File: src/rtl/uart_rx_fifo.sv
// 16x-oversampled UART receiver feeding a first-word-fall-through FIFO drained by valid/ready.
// Entry lands 1 clk after mid-point of the last stop bit; a full FIFO with no pop drops the frame and sets overrun.
module uart_rx_fifo #(
    parameter int DEPTH       = 4,
    parameter int SYNC_STAGES = 2
) (
    input  logic                     clk,
    input  logic                     rst,
    input  logic                     clk16,
    input  logic [4:0]               cfg,
    input  logic                     rx,
    output logic [7:0]               out_data,
    output logic                     out_perr,
    output logic                     out_ferr,
    output logic                     out_valid,
    input  logic                     out_ready,
    output logic [$clog2(DEPTH):0]   fifo_count,
    output logic                     overrun,
    input  logic                     ovr_clr,
    output logic                     busy
);
    localparam int AW = $clog2(DEPTH);

    typedef enum logic [2:0] {IDLE, START, DATA, PARITY, STOP} state_t;

    logic [SYNC_STAGES-1:0] sync_q;
    logic                   rx_s;

    always_ff @(posedge clk or posedge rst) begin
        if (rst) sync_q <= '1;
        else     sync_q <= {sync_q[SYNC_STAGES-2:0], rx};
    end
    assign rx_s = sync_q[SYNC_STAGES-1];

    state_t      state_q, state_d;
    logic [3:0]  cnt_q, cnt_d;
    logic [2:0]  bit_q, bit_d;
    logic [7:0]  data_q, data_d;
    logic [4:0]  cfg_q, cfg_d;
    logic [1:0]  smp_q, smp_d;
    logic        perr_q, perr_d;
    logic        ferr_q, ferr_d;
    logic        stop2_q, stop2_d;
    logic        armed_q, armed_d;
    logic        maj, par_exp, push;
    logic [9:0]  push_dat;

    // Samples from cnt 7 and 8 are held; the third is the live line at cnt 9.
    assign maj     = (smp_q[0] & smp_q[1]) | (rx_s & (smp_q[0] | smp_q[1]));
    assign par_exp = cfg_q[2] ? ^data_q : ~^data_q;

    always_ff @(posedge clk or posedge rst) begin
        if (rst) begin
            state_q <= IDLE;
            cnt_q   <= '0;
            bit_q   <= '0;
            data_q  <= '0;
            cfg_q   <= '0;
            smp_q   <= '0;
            perr_q  <= 1'b0;
            ferr_q  <= 1'b0;
            stop2_q <= 1'b0;
            armed_q <= 1'b1;
        end else begin
            state_q <= state_d;
            cnt_q   <= cnt_d;
            bit_q   <= bit_d;
            data_q  <= data_d;
            cfg_q   <= cfg_d;
            smp_q   <= smp_d;
            perr_q  <= perr_d;
            ferr_q  <= ferr_d;
            stop2_q <= stop2_d;
            armed_q <= armed_d;
        end
    end

    always_comb begin
        state_d  = state_q;
        cnt_d    = cnt_q;
        bit_d    = bit_q;
        data_d   = data_q;
        cfg_d    = cfg_q;
        smp_d    = smp_q;
        perr_d   = perr_q;
        ferr_d   = ferr_q;
        stop2_d  = stop2_q;
        armed_d  = armed_q;
        push     = 1'b0;
        push_dat = {ferr_q | ~maj, perr_q, data_q};

        // After a low stop bit the line must go high again before a new start is accepted.
        if (state_q == IDLE && rx_s)
            armed_d = 1'b1;

        if (clk16) begin
            cnt_d = cnt_q + 4'd1;
            if (cnt_q == 4'd7) smp_d[0] = rx_s;
            if (cnt_q == 4'd8) smp_d[1] = rx_s;
            case (state_q)
                IDLE: begin
                    cnt_d = cnt_q;
                    if (!rx_s && armed_q) begin
                        state_d = START;
                        cnt_d   = 4'd1;
                        cfg_d   = cfg;
                        data_d  = '0;
                        bit_d   = '0;
                        perr_d  = 1'b0;
                        ferr_d  = 1'b0;
                        stop2_d = 1'b0;
                    end
                end
                START: begin
                    if (cnt_q == 4'd9 && maj)  state_d = IDLE;
                    else if (cnt_q == 4'd15)   state_d = DATA;
                end
                DATA: begin
                    if (cnt_q == 4'd9) data_d[bit_q] = maj;
                    if (cnt_q == 4'd15) begin
                        if (bit_q == {1'b1, cfg_q[1:0]})
                            state_d = cfg_q[3] ? PARITY : STOP;
                        else
                            bit_d = bit_q + 3'd1;
                    end
                end
                PARITY: begin
                    if (cnt_q == 4'd9 && maj != par_exp) perr_d = 1'b1;
                    if (cnt_q == 4'd15)                  state_d = STOP;
                end
                STOP: begin
                    if (cnt_q == 4'd9) begin
                        if (!maj) ferr_d = 1'b1;
                        if (!(cfg_q[4] && !stop2_q)) begin
                            push    = 1'b1;
                            state_d = IDLE;
                            armed_d = maj;
                        end
                    end
                    if (cnt_q == 4'd15) stop2_d = 1'b1;
                end
                default: state_d = IDLE;
            endcase
        end
    end

    assign busy = (state_q != IDLE);

    logic [9:0]    mem [DEPTH];
    logic [AW-1:0] wr_q, rd_q;
    logic          full, pop, wr_en;

    assign full      = (fifo_count == (AW+1)'(DEPTH));
    assign out_valid = (fifo_count != '0);
    assign pop       = out_valid & out_ready;
    assign wr_en     = push & (~full | pop);

    always_ff @(posedge clk) begin
        if (wr_en) mem[wr_q] <= push_dat;
    end

    always_ff @(posedge clk or posedge rst) begin
        if (rst) begin
            wr_q       <= '0;
            rd_q       <= '0;
            fifo_count <= '0;
            overrun    <= 1'b0;
        end else begin
            if (wr_en) wr_q <= wr_q + 1'b1;
            if (pop)   rd_q <= rd_q + 1'b1;
            case ({wr_en, pop})
                2'b10:   fifo_count <= fifo_count + 1'b1;
                2'b01:   fifo_count <= fifo_count - 1'b1;
                default: fifo_count <= fifo_count;
            endcase
            if (push && full && !pop) overrun <= 1'b1;
            else if (ovr_clr)         overrun <= 1'b0;
        end
    end

    assign out_data = out_valid ? mem[rd_q][7:0] : 8'h00;
    assign out_perr = out_valid & mem[rd_q][8];
    assign out_ferr = out_valid & mem[rd_q][9];

endmodule

File: config.mk
export PLATFORM = asap7
export DESIGN_NAME = uart_rx_fifo
export DESIGN_NICKNAME = d
export VERILOG_FILES = /design/src/rtl/uart_rx_fifo.sv
export SDC_FILE = /design/constraint.sdc
export NUM_CORES = 1
export LEC_CHECK = 0
export BUFFER_PORTS_ARGS = -buffer_cell BUFx2_ASAP7_75t_R
export CAP_MARGIN = 20
export CORE_MARGIN = 0.75
export CORE_UTILIZATION = 53
export CORNER = TC
export DETAILED_ROUTE_END_ITERATION = 6
export PLACE_DENSITY_LB_ADDON = 0.08
export RECOVER_POWER = 25
export SYNTH_ARGS = -nofsm -noshare
export SYNTH_HDL_FRONTEND = slang
export SYNTH_SLANG_ARGS = --single-unit
File: constraint.sdc
# times in ps, capacitances in fF
create_clock -name clk -period 370 [get_ports clk]
set_clock_uncertainty 10 [all_clocks]
set_input_delay 18.5 -clock clk [delete_from_list [all_inputs] [get_ports clk]]
set_output_delay 18.5 -clock clk [all_outputs]
set_load 10 [all_outputs]
==> out/qor.csv <==
metric;value;unit
status;complete, no violations;
synthesis-to-finish area growth;13.6;%
fin crit period;352;ps
IO buf count;26;
RSZ-0062 raised after global routing;false;
die area;150;um2
fillers;637;
Worst VDD drop;7840;uV
DPL Wire Length;744;um
ys flop type;DFFHQNx1;
Die X;12.2;um
Post-route DRC;0;
Worst path slowest cell;DFFASRHQNx1;
crit path cell chain;INVx1 > AND4x2 > AND4x1 > AND3x1 > BUFx3 > AND3x1 > AOI21x1;
Final Util;61.6;%
Crit Path Max Fanout;19;
Setup-failing EPs final;0;
most frequent cells in the layout;BUFx2, INVx1, NAND2x1;
Worst path top cell family by delay;simple AND/OR/NAND/NOR gates;
PwrDens;17400;mW/mm2
Mapped Avg Cell Area;0.139;um2
M4 wire length;52;um
CP Capture Type;flip-flop;
Data arrival, critical path;401;ps
CTS sink cnt;79;
Initial Utilization;54.2;%
Worst-Margin Slew;137;ps
library cells used by synthesis;37;
startpoint types;flip-flop;
DR vias;3968;
core area;113;um2
wire length on M2;404;um
I/O pins;27;
Seq/Total Area, Yosys;43.3;%
Overall Global Routing Usage;8.60;%
largest net degree at the start of global routing;42;
Multi-input gate area;30.1;um2
WS Path Type;flip-flop to flip-flop;
Top cell by count, worst path;AND3x1;
# diodes;0;
Max-Slew Margin vs Limit;57.3;%
H-tree Lvls;3;
Worst EP required;418;ps
Rows;39;
Max Cap Viol;0;
vias per cell;6.50;
Post-synth ARST share;49.4;%
Gate Count Post-Synth;438;
CTS buffer count;9;
most common cell after layout, fill and taps aside;BUFx2;
WL per Instance;1.61;um
final worst path period share;95.2;%
number of global-route vias before repair;3763;
CTS tree;done;
gpl congestion;0.527;
Root Buffer;BUFx4;
first-pass GRT wire length;1.67;mm
Max Transition Viols Final;0;
Post-Syn Area;61.0;um2
Initial DRC Count;69;
overall routed net length;984;um
Worst-Skew Late Latency;63;ps
Final nets;538;
Lkg Pwr;56.2;nW
Max Freq;2.84;GHz
GRT overflow;0;
Buf+Inv Stages, Crit Path;2;
YS warnings;1;
Hold WS;2.91;ps
Chip Height;12.2;um
Fin. Hold Viols;0;
storage element area;26.4;um2
Antenna Nets Post-Route;0;
buffer depth of the longest clock path;2;
HP Class;primary input to flip-flop;
crit-path max cell delay;76;ps
DRT Pass-1 Iters;2;
layout cell share with drive strength beyond 1;38.5;%
setup_tns;0;ps
Yosys reg bits;79;
Reg clk slew, reported paths;24;ps
M3 routed WL;502;um
-- path summary, 6_finish.rpt --
| path | start | slack, ps | cells past startpoint | to |
|---|---|---|---|---|
| setup / recovery | cnt_q[3]$_DFFE_PP0P_ | 18 | 7 | mem[2][9]$_DFFE_PP_ |
| hold / removal | out_ready | 3 | 4 | rd_q[0]$_DFFE_PP0P_ |
| setup reg to reg | cnt_q[3]$_DFFE_PP0P_ | 18 | 7 | mem[2][9]$_DFFE_PP_ |
| hold reg to reg | sync_q[0]$_DFF_PP1_ | 38 | 1 | sync_q[1]$_DFF_PP1_ |
| max in group asynchronous | rst | 246 | 5 | data_q[1]$_DFFE_PP0P_ |
| min in group asynchronous | rst | 6 | 4 | overrun$_DFFE_PP0P_ |
-- repair_timing --
item / in CTS / in global routing
hold buffers: 27 / 0
gates resized for setup: 0 / 1
endpoints found under the hold margin: 26 / 0
setup buffers: 0 / 0
endpoints found under the setup margin: 0 / 10
-- where the power goes --
part | switching, W | internal (W)
Clock | 0.0000843 | 0.0000928
Combinational | 0.000344 | 0.000299
Sequential | 0.0000765 | 0.000313
Total | 0.000504 | 0.000705
-- tightest hold or removal path, cell delays in order --
cell and delay [ps]:
BUFx2 13, BUFx2 20, NAND2x1 14, XNOR2x2 27
-- per-layer routing --
metal	track usage, %	part of all wire (%)	vias to the layer above
M7	0	0	-
M2	19.5	41	2204
M5	3.10	2.5	0
M3	17.6	51	126
M1	-	-	1611
M4	1.82	5.3	27
M6	0	0	0
-- flip-flops by register name (all words and copies together) (netlist names) --
name,cells
mem,40
data_q,8
cfg_q,5
cnt_q,4
bit_q,3
fifo_count,3
state_q,3
rd_q,2
smp_q,2
sync_q,2
wr_q,2
armed_q,1
ferr_q,1
overrun,1
perr_q,1
stop2_q,1
-- cells in the mapped netlist, types with 6 or more instances --
cell type | n | area (um2)
INVx1 | 47 | 2.06
AO21x2 | 6 | 0.612
DFFHQNx1 | 40 | 11.7
AO21x1 | 25 | 2.19
NOR2x1 | 7 | 0.612
OA21x2 | 36 | 3.67
NAND2x1 | 45 | 3.94
BUFx2 | 12 | 0.875
AOI21x1 | 39 | 4.55
AND3x1 | 23 | 2.01
AND2x2 | 28 | 2.45
XNOR2x2 | 14 | 2.25
OA211x2 | 22 | 2.57
DFFASRHQNx1 | 39 | 14.8
-- through the flow --
step | total power [W] | cells | area (um2) | setup slack (ps)
floorplan | 0.000958 | 476 | 62.7 | 25.1
global placement | 0.00103 | 567 | 65.4 | 25.8
detailed placement | 0.00103 | 567 | 65.4 | 19.9
CTS | 0.00122 | 610 | 69.4 | 11.2
global route | 0.00125 | 610 | 69.3 | 4.00
finish | 0.00121 | 610 | 69.3 | 17.6
-- cells by family (layout without fill, tap and decap cells) --
group / count (synthesis) / count (layout) / synth area share [%]
AO/OA/AOI/OAI: 136 / 136 / 24.0
AND/OR/NAND/NOR: 131 / 131 / 20.1
flip-flops: 79 / 79 / 43.3
buffers and inverters: 71 / 127 / 7.28
XOR/XNOR: 18 / 18 / 4.73
adder cells (fa/ha/maj): 2 / 2 / 0.430
other: 1 / 39 / 0.0717
-- cell type report --
cell class / count / share of cell area [%]
Clock buffer: 15 / 2.69
Tie cell: 39 / 2.46
Tap cell: 78 / 3.28
Timing Repair Buffer: 63 / 6.79
Clock inverter: 1 / 0.105
Sequential cell: 79 / 38.1
Multi-Input combinational cell: 287 / 43.4
Inverter: 48 / 3.11
Power figures use the tool's default switching activity.
